$ cat config.mk
export PLATFORM = ihp-sg13g2
export DESIGN_NAME = mlp_result_writer
export DESIGN_NICKNAME = d
export VERILOG_FILES = /design/src/rtl/mlp_result_writer.sv
export SDC_FILE = /design/constraint.sdc
export NUM_CORES = 1
export LEC_CHECK = 0
export BUFFER_PORTS_ARGS = -buffer_cell sg13g2_buf_4
export CORE_MARGIN = 22
export CORE_UTILIZATION = 25
export CTS_CLUSTER_SIZE = 4
export DETAILED_ROUTE_END_ITERATION = 10
export MAX_ROUTING_LAYER = Metal4
export SKIP_LAST_GASP = 1
export SLEW_MARGIN = 25
export SYNTH_ARGS = -nofsm -noshare
export SYNTH_HDL_FRONTEND = slang
export SYNTH_SLANG_ARGS = --single-unit
export TNS_END_PERCENT = 1
$ cat constraint.sdc
create_clock -name clk_i -period 2.22 [get_ports clk_i]
set_clock_uncertainty 0.15 [all_clocks]
set_input_delay 0.444 -clock clk_i [delete_from_list [all_inputs] [get_ports clk_i]]
set_output_delay 0.444 -clock clk_i [all_outputs]
set_load 0.05 [all_outputs]
$ cat src/rtl/mlp_result_writer.sv
// rtl/mlp_result_writer.sv - MLP final-layer score writer with per-image argmax and done signalling
module mlp_result_writer #(
    parameter int IN_IMG_NUM       = 10,
    parameter int NUM_CLASS        = 10,
    parameter int Y_BUF_DATA_WIDTH = 32,
    parameter int Y_BUF_DEPTH      = NUM_CLASS * IN_IMG_NUM * 4,
    localparam int AW              = $clog2(Y_BUF_DEPTH),
    localparam int IMG_W           = (IN_IMG_NUM > 1) ? $clog2(IN_IMG_NUM) : 1,
    localparam int CLS_W           = (NUM_CLASS > 1) ? $clog2(NUM_CLASS) : 1
) (
    input  logic                        clk_i,
    input  logic                        rstn_i,
    input  logic                        start_i,
    input  logic                        s_valid_i,
    output logic                        s_ready_o,
    input  logic [Y_BUF_DATA_WIDTH-1:0] s_data_i,
    output logic                        y_buf_en,
    output logic                        y_buf_wr_en,
    output logic [AW-1:0]               y_buf_addr,
    output logic [Y_BUF_DATA_WIDTH-1:0] y_buf_data,
    output logic                        pred_valid_o,
    output logic [3:0]                  pred_class_o,
    output logic [IMG_W-1:0]            pred_img_o,
    output logic                        busy_o,
    output logic                        done_intr_o,
    output logic                        done_led_o
);

    typedef enum logic [1:0] {
        ST_IDLE = 2'd0,
        ST_RUN  = 2'd1,
        ST_DONE = 2'd2
    } state_t;

    state_t                              r_state;
    logic [CLS_W-1:0]                    r_cls;
    logic [IMG_W-1:0]                    r_img;
    logic [AW-1:0]                       r_addr_cnt;
    logic signed [Y_BUF_DATA_WIDTH-1:0]  r_max;
    logic [CLS_W-1:0]                    r_idx;

    logic                                r_y_buf_en;
    logic [AW-1:0]                       r_y_buf_addr;
    logic [Y_BUF_DATA_WIDTH-1:0]         r_y_buf_data;
    logic                                r_pred_valid;
    logic [3:0]                          r_pred_class;
    logic [IMG_W-1:0]                    r_pred_img;
    logic                                r_done_intr;
    logic                                r_done_led;

    logic                                w_run;
    logic                                w_accept;
    logic                                w_last_cls;
    logic                                w_last_img;
    logic signed [Y_BUF_DATA_WIDTH-1:0]  w_score;
    logic                                w_take;
    logic [CLS_W-1:0]                    w_best_idx;

    assign w_run      = (r_state == ST_RUN);
    assign w_accept   = s_valid_i & w_run;
    assign w_last_cls = (r_cls == CLS_W'(NUM_CLASS - 1));
    assign w_last_img = (r_img == IMG_W'(IN_IMG_NUM - 1));
    assign w_score    = $signed(s_data_i);

    // Strict greater-than keeps the lowest index on ties; class 0 always seeds the max.
    assign w_take     = (r_cls == '0) || (w_score > r_max);
    assign w_best_idx = w_take ? r_cls : r_idx;

    always_ff @(posedge clk_i or negedge rstn_i) begin
        if (!rstn_i) begin
            r_state      <= ST_IDLE;
            r_cls        <= '0;
            r_img        <= '0;
            r_addr_cnt   <= '0;
            r_max        <= '0;
            r_idx        <= '0;
            r_y_buf_en   <= 1'b0;
            r_y_buf_addr <= '0;
            r_y_buf_data <= '0;
            r_pred_valid <= 1'b0;
            r_pred_class <= '0;
            r_pred_img   <= '0;
            r_done_intr  <= 1'b0;
            r_done_led   <= 1'b0;
        end else begin
            r_y_buf_en   <= 1'b0;
            r_pred_valid <= 1'b0;
            r_done_intr  <= 1'b0;

            case (r_state)
                ST_IDLE: begin
                    if (start_i) begin
                        r_state    <= ST_RUN;
                        r_cls      <= '0;
                        r_img      <= '0;
                        r_addr_cnt <= '0;
                    end
                end

                ST_RUN: begin
                    if (w_accept) begin
                        r_y_buf_en   <= 1'b1;
                        r_y_buf_addr <= r_addr_cnt;
                        r_y_buf_data <= s_data_i;
                        r_addr_cnt   <= r_addr_cnt + AW'(4);

                        if (w_take) begin
                            r_max <= w_score;
                            r_idx <= r_cls;
                        end

                        if (w_last_cls) begin
                            r_cls        <= '0;
                            r_img        <= r_img + IMG_W'(1);
                            r_pred_valid <= 1'b1;
                            r_pred_class <= 4'(w_best_idx);
                            r_pred_img   <= r_img;
                            if (w_last_img) begin
                                r_state     <= ST_DONE;
                                r_done_intr <= 1'b1;
                                r_done_led  <= 1'b1;
                            end
                        end else begin
                            r_cls <= r_cls + CLS_W'(1);
                        end
                    end
                end

                ST_DONE: begin
                    // A restart here may coincide with the done pulse of the previous batch.
                    if (start_i) begin
                        r_state    <= ST_RUN;
                        r_cls      <= '0;
                        r_img      <= '0;
                        r_addr_cnt <= '0;
                        r_done_led <= 1'b0;
                    end
                end

                default: r_state <= ST_IDLE;
            endcase
        end
    end

    assign s_ready_o    = w_run;
    assign busy_o       = w_run;
    assign y_buf_en     = r_y_buf_en;
    assign y_buf_wr_en  = r_y_buf_en;
    assign y_buf_addr   = r_y_buf_addr;
    assign y_buf_data   = r_y_buf_data;
    assign pred_valid_o = r_pred_valid;
    assign pred_class_o = r_pred_class;
    assign pred_img_o   = r_pred_img;
    assign done_intr_o  = r_done_intr;
    assign done_led_o   = r_done_led;

endmodule

# After elaboration in Yosys (flattened, before gate mapping)

Cells that the tools add are included.

Input bits: 36
Register bits: 108
Logic and storage cells: 71
Output and inout port bits: 56

Bitwise logic cells: 1
$lt $le $gt $ge: 1
Equal/unequal tests: 9
Reductions and logical operators: 13
Multiplexer cells: 30
$add $sub $neg: 3

Operator list:

| operator                                            | number |
|---|---|
| greater-than comparator 32 bit                      | 1 |
| two-way mux 4 bit                                   | 6 |
| two-way mux 9 bit                                   | 2 |
| one-hot mux 9 bit (2 select lines)                  | 1 |
| one-hot mux 4 bit (2 select lines)                  | 2 |
| two-way mux 1 bit                                   | 13 |
| adder 9 x 3 -> 9 bit, second input constant         | 1 |
| AND reduction 3 bit                                 | 3 |
| adder 4 x 1 -> 4 bit, second input constant         | 2 |
| equality test 4 bit, second input constant          | 2 |
| two-way mux 2 bit                                   | 4 |
| != test 2 x 1 -> 1 bit, second input constant       | 4 |
| AND reduction 4 bit                                 | 2 |
| AND reduction 5 bit                                 | 1 |
| logical NOT 4 bit                                   | 1 |
| one-hot mux 2 bit (2 select lines)                  | 1 |
| nonzero test 2 bit                                  | 2 |
| equality test 2 x 1 -> 1 bit, second input constant | 1 |
| equality test 2 bit, second input constant          | 1 |
| logical NOT 2 bit                                   | 1 |
| != test 2 bit, second input constant                | 1 |
| one-hot mux 1 bit (2 select lines)                  | 1 |
| AND reduction 2 bit                                 | 1 |
| OR reduction 2 bit                                  | 1 |
| other kinds (2)                                     | 2 |

# Depth between registers and ports, before layout

Gate-level depths: netlist of the first run.

Depth after elaboration: 5
Gate-level depth with buffers: 13
Mapped depth without buffers: 10

# Worst setup path before layout of the first run

Ideal clock, no wire load.

Kind: in2reg
Start: input port s_data_i[12]
End: register r_idx[1]
Slack: 0.294 ns
Setup time: 0.122 ns
Required time: 1.948 ns
Arrival: 1.654 ns
Stages on the path: 10
Cell sequence: xnor2_1 > nand4_1 > nor4_2 > a21oi_1 > a221oi_1 > nor3_2 > o21ai_1 > buf_8 > buf_16 > mux2_1

Cells in the longest elaborated chain, start to end: 3

RTL lines:

| item                           | line | source |
|---|---|---|
| start, declared                | 16   | `input logic [Y_BUF_DATA_WIDTH-1:0] s_data_i,` |
| greater-than comparator 32 bit | 66   | `assign w_take = (r_cls == '0) \|\| (w_score > r_max);` |
| logical OR 1 bit               | 66   |  |
| two-way mux 4 bit              | n/a  |  |
| end signal, assigned           | 109  | `r_idx <= r_cls;` |
| end, declared                  | 40   | `logic [CLS_W-1:0] r_idx;` |

No other way between the ends.
A chain may end at the register's enable or synchronous reset.

# Worst setup path in the final report of the first run

Start: register r_max[12]
End: register r_max[0]

Cells in the longest elaborated chain, start to end: 3

RTL lines:

| item                           | line | source |
|---|---|---|
| start, declared                | 39   | `logic signed [Y_BUF_DATA_WIDTH-1:0] r_max;` |
| start signal, assigned         | 108  | `r_max <= w_score;` |
| greater-than comparator 32 bit | 66   |  |
| logical OR 1 bit               | 66   |  |
| AND reduction 3 bit (no line)  | n/a  |  |

No other way between the ends.

==> results.sh, run 1 <==
export IMPL_wl_per_cell_um=29.6
export IMPL_drv_fanout=1
export IMPL_clk_latency_ns=0.30
export IMPL_synth_top_area_share=0.561
export IMPL_pin_count=92
export IMPL_drt_pass1_iterations=4
export IMPL_fmax_ghz=0.515
export IMPL_cts_root_buf="buf_8"
export IMPL_core_rowCount=50
export IMPL_worstMarginPinSlew_ns=0.244
export IMPL_required_ns=2.25
export IMPL_multi_input_area_um2=3540
export IMPL_ys_seq_area_frac=0.561
export IMPL_rsz0062_at_grt="no"
export IMPL_violations="fanout limit"
export IMPL_ys_warn_count=1
export IMPL_synth_largest_area_cell="dfrbpq_1"
export IMPL_area_growth_pct=24.0
export IMPL_period_share=0.875
export IMPL_endpoint_kind="register"
export IMPL_setup_tns_ns=0
export IMPL_postCtsSetupRepairBufs=0
export IMPL_grt_first_pass_wirelength_mm=26.4
export IMPL_peakVddDrop_v=0.00828
export IMPL_gp_congestion=0.636
export IMPL_cts_tree="done"
export IMPL_clk_pin_slew_worst_paths_ns=0.03
export IMPL_die_w_um=235
export IMPL_drive_gt1_frac=0.211
export IMPL_cap_violations=0
export IMPL_num_vias=3414
export IMPL_die_height_um=235
export IMPL_cts_num_sinks=104
export IMPL_drv_slew=0
export IMPL_routed_via_density=5.82
export IMPL_outcome="finished, violations left"
export IMPL_fin_ws_ns=0.278
export IMPL_final_seq_area_um2=5090
export IMPL_hold_path_class="reg -> reg"
export IMPL_cts_buffer_depth=2
export IMPL_fin_nets=617
export IMPL_drt_iter0_markers=88
export IMPL_worstSetupStartpointType="register"
export IMPL_layout_common_cells="dfrbpq_1 (104), buf_4 (89), mux2_1 (71)"
export IMPL_ys_seq_elements=104
export IMPL_wl_mm=17.4
export IMPL_crit_fanout=6
export IMPL_cellPowerDensity_nw_per_um2=725
export IMPL_crit_type="reg -> reg"
export IMPL_syn_avg_cell_area_um2=20.2
export IMPL_hold_ws_ns=0.131
export IMPL_antenna_found_initial=0
export IMPL_dpl_hpwl_mm=14.1
export IMPL_cts_hold_buffers=0
export IMPL_final_setup_viol_count=0
export IMPL_n_fill_cell=2337
export IMPL_grt_pass1_vias=3817
export IMPL_core_um2=36000
export IMPL_p_leak_nw=1630
export IMPL_worstPathArrival_ns=1.97
export IMPL_final_hold_viol_count=0
export IMPL_die_area_um2=55100
export IMPL_overflow=0
export IMPL_synth_cell_type_count=34
export IMPL_antenna_cells=0
export IMPL_dpl_worst_slack_ns=-0.00338
export IMPL_taps=0
export IMPL_grt_total_usage=0.0603
export IMPL_grt_max_degree=17
export IMPL_syn_area_um2=9090
export IMPL_cts_resized=0
export IMPL_drtAntennaViolNets=0
export IMPL_numCtsBuffers=17
export IMPL_slew_headroom=0.903
export IMPL_mostFrequentLayoutCell="dfrbpq_1"
export IMPL_min_period_ns=1.94
export IMPL_h_tree_depth=4
export IMPL_drc_errors=0
export IMPL_start_util=0.252
export IMPL_synthTopCellsByArea="dfrbpq_1 (56%), mux2_1 (14%), o21ai_1 (3.4%), xnor2_1 (2.9%), nand2_1 (2.6%)"
export IMPL_syn_inst=450
export IMPL_port_buffers=89
==> worst paths after layout <==
check                           startpoint             end  slack [ns]  cells past startpoint
worst max-delay path             r_max[12]        r_max[0]        0.28                     10
worst max register to register   r_max[12]        r_max[0]        0.28                     10
worst min register to register  r_state[1]      done_led_o        0.13                      1
worst min-delay path            r_state[1]      done_led_o        0.13                      1
max in group asynchronous           rstn_i        r_max[8]        1.17                      3
min in group asynchronous           rstn_i  y_buf_data[21]        0.22                      1
==> metal layers <==
layer / wire, um / part of all wire / vias to the layer above / global-route usage
Metal5: 0 / 0 / - / -
Metal4: 122 / 0.0070 / 0 / 0
Metal3: 8290 / 0.48 / 20 / 0.0763
Metal2: 8980 / 0.52 / 1507 / 0.100
Metal1: - / - / 1887 / -
==> final cells by class <==
| class | count | area share |
|---|---|---|
| clock buffer | 17 | 0.0665 |
| clock inverter | 8 | 0.00387 |
| inverter | 26 | 0.0132 |
| multi-input combinational | 297 | 0.314 |
| sequential | 104 | 0.452 |
| tie | 2 | 0.00129 |
| timing repair buffer | 133 | 0.148 |
==> cell usage after synthesis <==
| cell | count |
|---|---|
| inv_1 | 24 |
| a21oi_1 | 11 |
| tielo | 1 |
| buf_1 | 16 |
| dfrbpq_1 | 104 |
| mux2_1 | 71 |
| nand4_1 | 9 |
| or3_2 | 1 |
| and3_1 | 3 |
| nor3_2 | 1 |
| o21ai_1 | 34 |
| xor2_1 | 10 |
| and2_1 | 4 |
| nor4_1 | 2 |
| inv_4 | 1 |
| a21o_1 | 3 |
| nor4_2 | 3 |
| buf_2 | 2 |
| buf_16 | 3 |
| inv_2 | 1 |
| a221oi_1 | 5 |
| buf_8 | 1 |
| nand2b_1 | 23 |
| nor2_1 | 21 |
| nand3_1 | 15 |
| nor2b_1 | 16 |
| nor3_1 | 3 |
| or2_1 | 1 |
| nand2b_2 | 1 |
| a22oi_1 | 6 |
| and4_1 | 2 |
| xnor2_1 | 18 |
| nand2_1 | 33 |
| nand2_2 | 1 |
==> per-stage QoR <==
stage	power [mW]	std cells	instance area, um2	util
final	8.17	587	11300	0.313
after global routing	8.57	587	11300	0.313
after CTS	8.27	587	11300	0.313
after detailed placement	6.60	562	10500	0.291
after global placement	6.57	562	10500	0.291
after floorplan	5.78	451	9090	-
==> power by group <==
group	switching [mW]	total [mW]	internal (mW)
Clock	0.556	1.65	1.09
Sequential	0.369	3.96	3.59
Combinational	1.34	2.56	1.22
Total	2.27	8.17	5.90
==> logic make-up after synthesis <==
kind of cell | share of synthesized area
AND/OR/NAND/NOR | 0.139
AO/OA/AOI/OAI | 0.0643
buffers and inverters | 0.0487
flip-flops | 0.561
other | 0.000799
XOR/XNOR | 0.0447
multiplexers | 0.142
==> worst max-delay path, stage by stage (launching register included) <==
cell and delay, ns:
dfrbpq_1 0.22, xnor2_1 0.11, nand4_1 0.22, nor4_2 0.20
a21oi_1 0.11, a221oi_1 0.20, nor3_2 0.07, o21ai_1 0.12
buf_2 0.16, buf_2 0.12, mux2_1 0.16
==> registers in the layout, indices dropped and copies added (netlist names), 2 cells and up <==
register and flops:
y_buf_data 32, r_img 4, r_max 32, r_cls 4, y_buf_addr 7, r_idx 4
pred_class_o 4, r_state 2, r_addr_cnt 7, pred_img_o 4
No activity file was read; power rests on OpenSTA's default activity.
==> run 2: changes to the inputs <==
--- a/config.mk
+++ b/config.mk
@@ -5,12 +5,13 @@
 export SDC_FILE = /design/constraint.sdc
 export NUM_CORES = 1
 export LEC_CHECK = 0
+export ABC_AREA = 1
 export BUFFER_PORTS_ARGS = -buffer_cell sg13g2_buf_4
 export CORE_MARGIN = 22
 export CORE_UTILIZATION = 25
 export CTS_CLUSTER_SIZE = 4
 export DETAILED_ROUTE_END_ITERATION = 10
-export MAX_ROUTING_LAYER = Metal4
+export GPL_ROUTABILITY_DRIVEN = 0
 export SKIP_LAST_GASP = 1
 export SLEW_MARGIN = 25
 export SYNTH_ARGS = -nofsm -noshare
==> run 2 against run 1 <==
Count of clock-buffer cells in the layout is the same. First-iteration DRC count is 83% higher. Sequential share of layout area fell by 1.7 points. The flow still finishes with violations (fanout limit). Sequential cell count stayed put. Critical endpoint is now r_max[27].
==> results.sh, run 2 <==
export IMPL_h_tree_depth=4
export IMPL_synth_largest_area_cell="dfrbpq_1"
export IMPL_drc_errors=0
export IMPL_drtAntennaViolNets=0
export IMPL_synth_cell_type_count=35
export IMPL_syn_avg_cell_area_um2=16.0
export IMPL_yosysMostFrequentCell="dfrbpq_1"
export IMPL_endpoint_kind="register"
export IMPL_core_rowCount=51
export IMPL_cts_hold_buffers=0
export IMPL_cap_violations=0
export IMPL_violations="fanout limit"
export IMPL_peakVddDrop_v=0.00720
export IMPL_antenna_cells=0
export IMPL_dpl_hpwl_mm=15.6
export IMPL_layout_common_cells="dfrbpq_1 (104), buf_4 (92), nor2_1 (82)"
export IMPL_clk_pin_slew_worst_paths_ns=0.03
export IMPL_hold_path_class="reg -> reg"
export IMPL_syn_area_um2=9530
export IMPL_cts_buffer_depth=2
export IMPL_area_growth_pct=22.9
export IMPL_taps=0
export IMPL_clk_latency_ns=0.30
export IMPL_final_hold_viol_count=0
export IMPL_grt_first_pass_wirelength_mm=30.3
export IMPL_slew_headroom=0.873
export IMPL_cts_num_sinks=104
export IMPL_crit_fanout=5
export IMPL_num_vias=4222
export IMPL_ys_seq_elements=104
export IMPL_syn_inst=596
export IMPL_min_period_ns=1.85
export IMPL_die_area_um2=57200
export IMPL_pin_count=92
export IMPL_cts_root_buf="buf_8"
export IMPL_reg2reg_slack_ns=0.37
export IMPL_synth_commonest_cells="dfrbpq_1 (104), nor2_1 (82), nand2_2 (66), inv_1 (64), nand2_1 (57)"
export IMPL_synth_top_area_share=0.535
export IMPL_crit_type="reg -> reg"
export IMPL_postCtsSetupRepairBufs=0
export IMPL_die_w_um=239
export IMPL_cellPowerDensity_nw_per_um2=719
export IMPL_start_util=0.254
export IMPL_core_um2=37600
export IMPL_die_height_um=239
export IMPL_fin_nets=771
export IMPL_synthTopCellsByArea="dfrbpq_1 (53%), nand2_2 (7.5%), nor2_1 (6.2%), a21oi_1 (4.7%), nand2_1 (4.3%)"
export IMPL_cts_resized=0
export IMPL_ys_flop_type="dfrbpq_1"
export IMPL_cts_tree="done"
export IMPL_worstMarginPinSlew_ns=0.318
export IMPL_numCtsBuffers=17
export IMPL_drv_fanout=1
export IMPL_wl_mm=19.5
export IMPL_p_leak_nw=1690
export IMPL_ys_seq_area_frac=0.535
export IMPL_worstSetupStartpointType="register"
export IMPL_drive_gt1_frac=0.274
export IMPL_mostFrequentLayoutCell="dfrbpq_1"
export IMPL_antenna_found_initial=0
export IMPL_worstPathArrival_ns=1.89
export IMPL_wl_per_cell_um=26.3
export IMPL_ys_warn_count=1
export IMPL_port_buffers=89
export IMPL_fmax_ghz=0.540
export IMPL_design_power_total_mw=8.43
export IMPL_drt_pass1_iterations=4
export IMPL_overflow=0
export IMPL_setup_tns_ns=0
export IMPL_grt_pass1_vias=4445
export IMPL_hold_ws_ns=0.139
export IMPL_drt_iter0_markers=161
export IMPL_outcome="finished, violations left"
export IMPL_rsz0062_at_grt="no"
export IMPL_routed_via_density=5.70
export IMPL_final_setup_viol_count=0
export IMPL_drv_slew=0
export IMPL_required_ns=2.25
export IMPL_period_share=0.835
export IMPL_grt_max_degree=17
export IMPL_grt_total_usage=0.0469
run 2: kinds of logic after synthesis:
family | synth area share
other | 0.000761
DFF | 0.535
buffers and inverters | 0.0815
muxes | 0.0209
AOI/OAI and AO/OA | 0.0786
and+or+nand+nor | 0.278
xor gates and xnor gates | 0.00609
run 2: worst max-delay path: stages (launching register included):
cell and delay [ns]:
dfrbpq_1 0.20, inv_2 0.04, a22oi_1 0.14, nand3b_1 0.17, nor3_2 0.18, nand2_2 0.07, nor3_2 0.08, nand2_2 0.07
nand2_2 0.04, nand2_2 0.05, nand2_2 0.05, buf_1 0.16, buf_1 0.15, nand3_1 0.12, nand2_2 0.06
run 2: metrics by stage:
stage                     cells  setup slack (ns)  area, um2   util
after floorplan             597             0.372       9540      -
after global placement      716            0.0842      10900  0.291
after detailed placement    716            0.0582      10900  0.291
after CTS                   741             0.335      11700  0.312
after global routing        741             0.166      11700  0.312
final                       741             0.367      11700  0.312
run 2: area by class of cell:
| cell class | count | area [um2] |
|---|---|---|
| Fill cell | 2489 | 25900 |
| Sequential cell | 104 | 5090 |
| Multi-Input combinational cell | 393 | 3650 |
| Timing Repair Buffer | 144 | 1730 |
| Clock buffer | 17 | 749 |
| Inverter | 73 | 425 |
| Clock inverter | 8 | 43.5 |
| Tie cell | 2 | 14.5 |
run 2: final timing paths:
check | start | cells past startpoint | endpoint
worst max-delay path | r_max[27] | 14 | r_max[27]
worst min-delay path | r_idx[1] | 2 | r_idx[1]
worst max register to register | r_max[27] | 14 | r_max[27]
worst min register to register | r_idx[1] | 2 | r_idx[1]
max in group asynchronous | rstn_i | 4 | r_max[8]
min in group asynchronous | rstn_i | 1 | r_max[13]
run 2: where the power goes:
| part | internal (mW) | total [mW] | switching, mW |
|---|---|---|---|
| registers | 3.59 | 3.92 | 0.328 |
| clock network | 1.09 | 1.67 | 0.580 |
| logic | 1.07 | 2.83 | 1.76 |
| total | 5.76 | 8.43 | 2.67 |
run 2: metal layers:
| metal | vias to the layer above | routed length, um | GRT usage |
|---|---|---|---|
| Metal5 | - | 0 | 0 |
| Metal2 | 1909 | 10400 | 0.113 |
| Metal1 | 2273 | - | - |
| Metal3 | 40 | 8920 | 0.0777 |
| Metal4 | 0 | 226 | 0.000988 |
==> run 3: changes to the inputs <==
==> constraint.sdc (replaced) <==
create_clock -name clk_i -period 1.8 [get_ports clk_i]
set_clock_uncertainty 0.15 [all_clocks]
set_input_delay 0.36 -clock clk_i [delete_from_list [all_inputs] [get_ports clk_i]]
set_output_delay 0.36 -clock clk_i [all_outputs]
set_load 0.05 [all_outputs]
==> run 3 against run 2 <==
The run still ends with fanout limit unresolved. Maximum frequency is 3.7% higher. Register-to-register slack worse by 0.35 ns. Combinational power is 35% higher. Count of clock-buffer cells in the layout stayed put. Via count is 2.7% higher. Die area stayed put. Sequential power is 23% higher. Core utilization is 1.9 points higher. Cell count is 9.4% higher. Worst hold slack worse by 0.056 ns. Critical path type unchanged.
==> results.sh, run 3 (same netlist as run 2, synthesis figures left out) <==
export IMPL_core_rowCount=51
export IMPL_wl_per_cell_um=24.6
export IMPL_num_vias=4337
export IMPL_mostFrequentLayoutCell="buf_1"
export IMPL_taps=0
export IMPL_die_area_um2=57200
export IMPL_rsz0062_at_grt="yes"
export IMPL_fin_ws_ns=0.0124
export IMPL_numCtsBuffers=17
export IMPL_crit_family="simple AND/OR/NAND/NOR gates"
export IMPL_cts_num_sinks=104
export IMPL_period_share=0.993
export IMPL_critPathMaxStageDelay_ns=0.20
export IMPL_slew_headroom=0.879
export IMPL_port_buffers=89
export IMPL_endpoint_kind="register"
export IMPL_wl_mm=20.0
export IMPL_die_w_um=239
export IMPL_drt_iter0_markers=141
export IMPL_antenna_found_initial=0
export IMPL_core_um2=37600
export IMPL_required_ns=1.84
export IMPL_drv_slew=0
export IMPL_setup_tns_ns=0
export IMPL_worstSetupStartpointType="register"
export IMPL_crit_type="reg -> reg"
export IMPL_die_height_um=239
export IMPL_clk_latency_ns=0.31
export IMPL_antenna_cells=0
export IMPL_crit_fanout=8
export IMPL_cp_common_cell="nand2_2"
export IMPL_cp_buffers_inverters=3
export IMPL_layout_common_cells="buf_1 (107), dfrbpq_1 (101), buf_4 (91)"
export IMPL_grt_pass1_vias=4654
export IMPL_fin_nets=841
export IMPL_clk_pin_slew_worst_paths_ns=0.03
export IMPL_worstMarginPinSlew_ns=0.303
export IMPL_drive_gt1_frac=0.264
export IMPL_pin_count=92
export IMPL_violations="fanout limit"
export IMPL_min_period_ns=1.79
export IMPL_cts_hold_buffers=0
export IMPL_holdPathStages=3
export IMPL_routed_via_density=5.35
export IMPL_cap_violations=0
export IMPL_drtAntennaViolNets=0
export IMPL_reg2reg_slack_ns=0.01
export IMPL_h_tree_depth=4
export IMPL_path_depth=16
export IMPL_ff2ff_path_depth=16
export IMPL_overflow=0
export IMPL_start_util=0.254
export IMPL_cellPowerDensity_nw_per_um2=860
export IMPL_drv_fanout=1
export IMPL_hold_ws_ns=0.0827
export IMPL_dpl_hpwl_mm=16.3
export IMPL_dpl_worst_slack_ns=-0.159
export IMPL_hold_path_class="in -> reg"
export IMPL_grt_total_usage=0.0474
export IMPL_worstPathArrival_ns=1.82
export IMPL_grt_first_pass_wirelength_mm=30.8
export IMPL_cts_buffer_depth=2
export IMPL_slowest_stage="dfrbpq_2"
export IMPL_crit_chain="inv_4, nand2_2, and2_1, nand4_1, nor3_2, nand2_2, nor3_2, nand2_2, nand2_2, nand2_2, nand2_2, nand2_2, buf_8, buf_8, nand2_2, nand2_2"
export IMPL_cts_tree="done"
export IMPL_final_hold_viol_count=0
export IMPL_drc_errors=0
export IMPL_fmax_ghz=0.559
export IMPL_final_setup_viol_count=0
export IMPL_drt_pass1_iterations=4
export IMPL_area_growth_pct=30.4
export IMPL_p_leak_nw=1650
export IMPL_cts_root_buf="buf_8"
export IMPL_grt_max_degree=17
export IMPL_peakVddDrop_v=0.00904
export IMPL_outcome="finished, violations left"
-- run 3: path summary, 6_finish.rpt --
path / endpoint / from
hold / removal: r_max[7] / s_data_i[7]
setup reg to reg: r_max[17] / r_max[29]
max in group asynchronous: r_max[16] / rstn_i
min in group asynchronous: r_state[1] / rstn_i
hold reg to reg: r_max[16] / r_max[16]
setup / recovery: r_max[17] / r_max[29]
-- run 3: where the power goes --
| part | total, mW | internal (mW) | switching (mW) |
|---|---|---|---|
| combinational | 3.81 | 1.58 | 2.23 |
| sequential | 4.84 | 4.44 | 0.406 |
| clock | 2.04 | 1.34 | 0.693 |
-- run 3: stage by stage --
| stage | util | total power [mW] | instance area [um2] | instances |
|---|---|---|---|---|
| after detailed placement | 0.307 | 8.67 | 11500 | 783 |
| after floorplan | - | 7.21 | 9540 | 597 |
| after CTS | 0.328 | 10.8 | 12300 | 808 |
| after global placement | 0.307 | 8.62 | 11500 | 783 |
| after global routing | 0.331 | 11.3 | 12400 | 811 |
| final | 0.331 | 10.7 | 12400 | 811 |
-- run 3: what timing repair did --
action | 4_1_cts | 5_1_grt
setup endpoints to repair | 0 | 38
resized for setup | 0 | 12
setup buffers | 0 | 3
-- run 3: worst reg2reg max path, stage delays in order (launching register included) --
cell      delay (ns)
dfrbpq_2        0.20
inv_4           0.03
nand2_2         0.03
and2_1          0.08
nand4_1         0.20
nor3_2          0.19
nand2_2         0.09
nor3_2          0.12
nand2_2         0.06
nand2_2         0.04
nand2_2         0.05
nand2_2         0.05
nand2_2         0.10
buf_8           0.11
buf_8           0.09
nand2_2         0.04
nand2_2         0.04
-- run 3: cell type report --
type	count	area, um2
fill	2448	25100
inverter	73	425
tie	2	14.5
multi-input combinational	393	3670
clock buffer	17	749
sequential	104	5100
clock inverter	8	43.5
timing repair buffer	214	2430
-- run 3: layer usage --
| layer | share of wire | track usage | wire length [um] |
|---|---|---|---|
| Metal2 | 0.54 | 0.114 | 10800 |
| Metal3 | 0.45 | 0.0785 | 8950 |
| Metal4 | 0.013 | 0.000608 | 252 |
| Metal5 | 0.000050 | 0 | 1 |
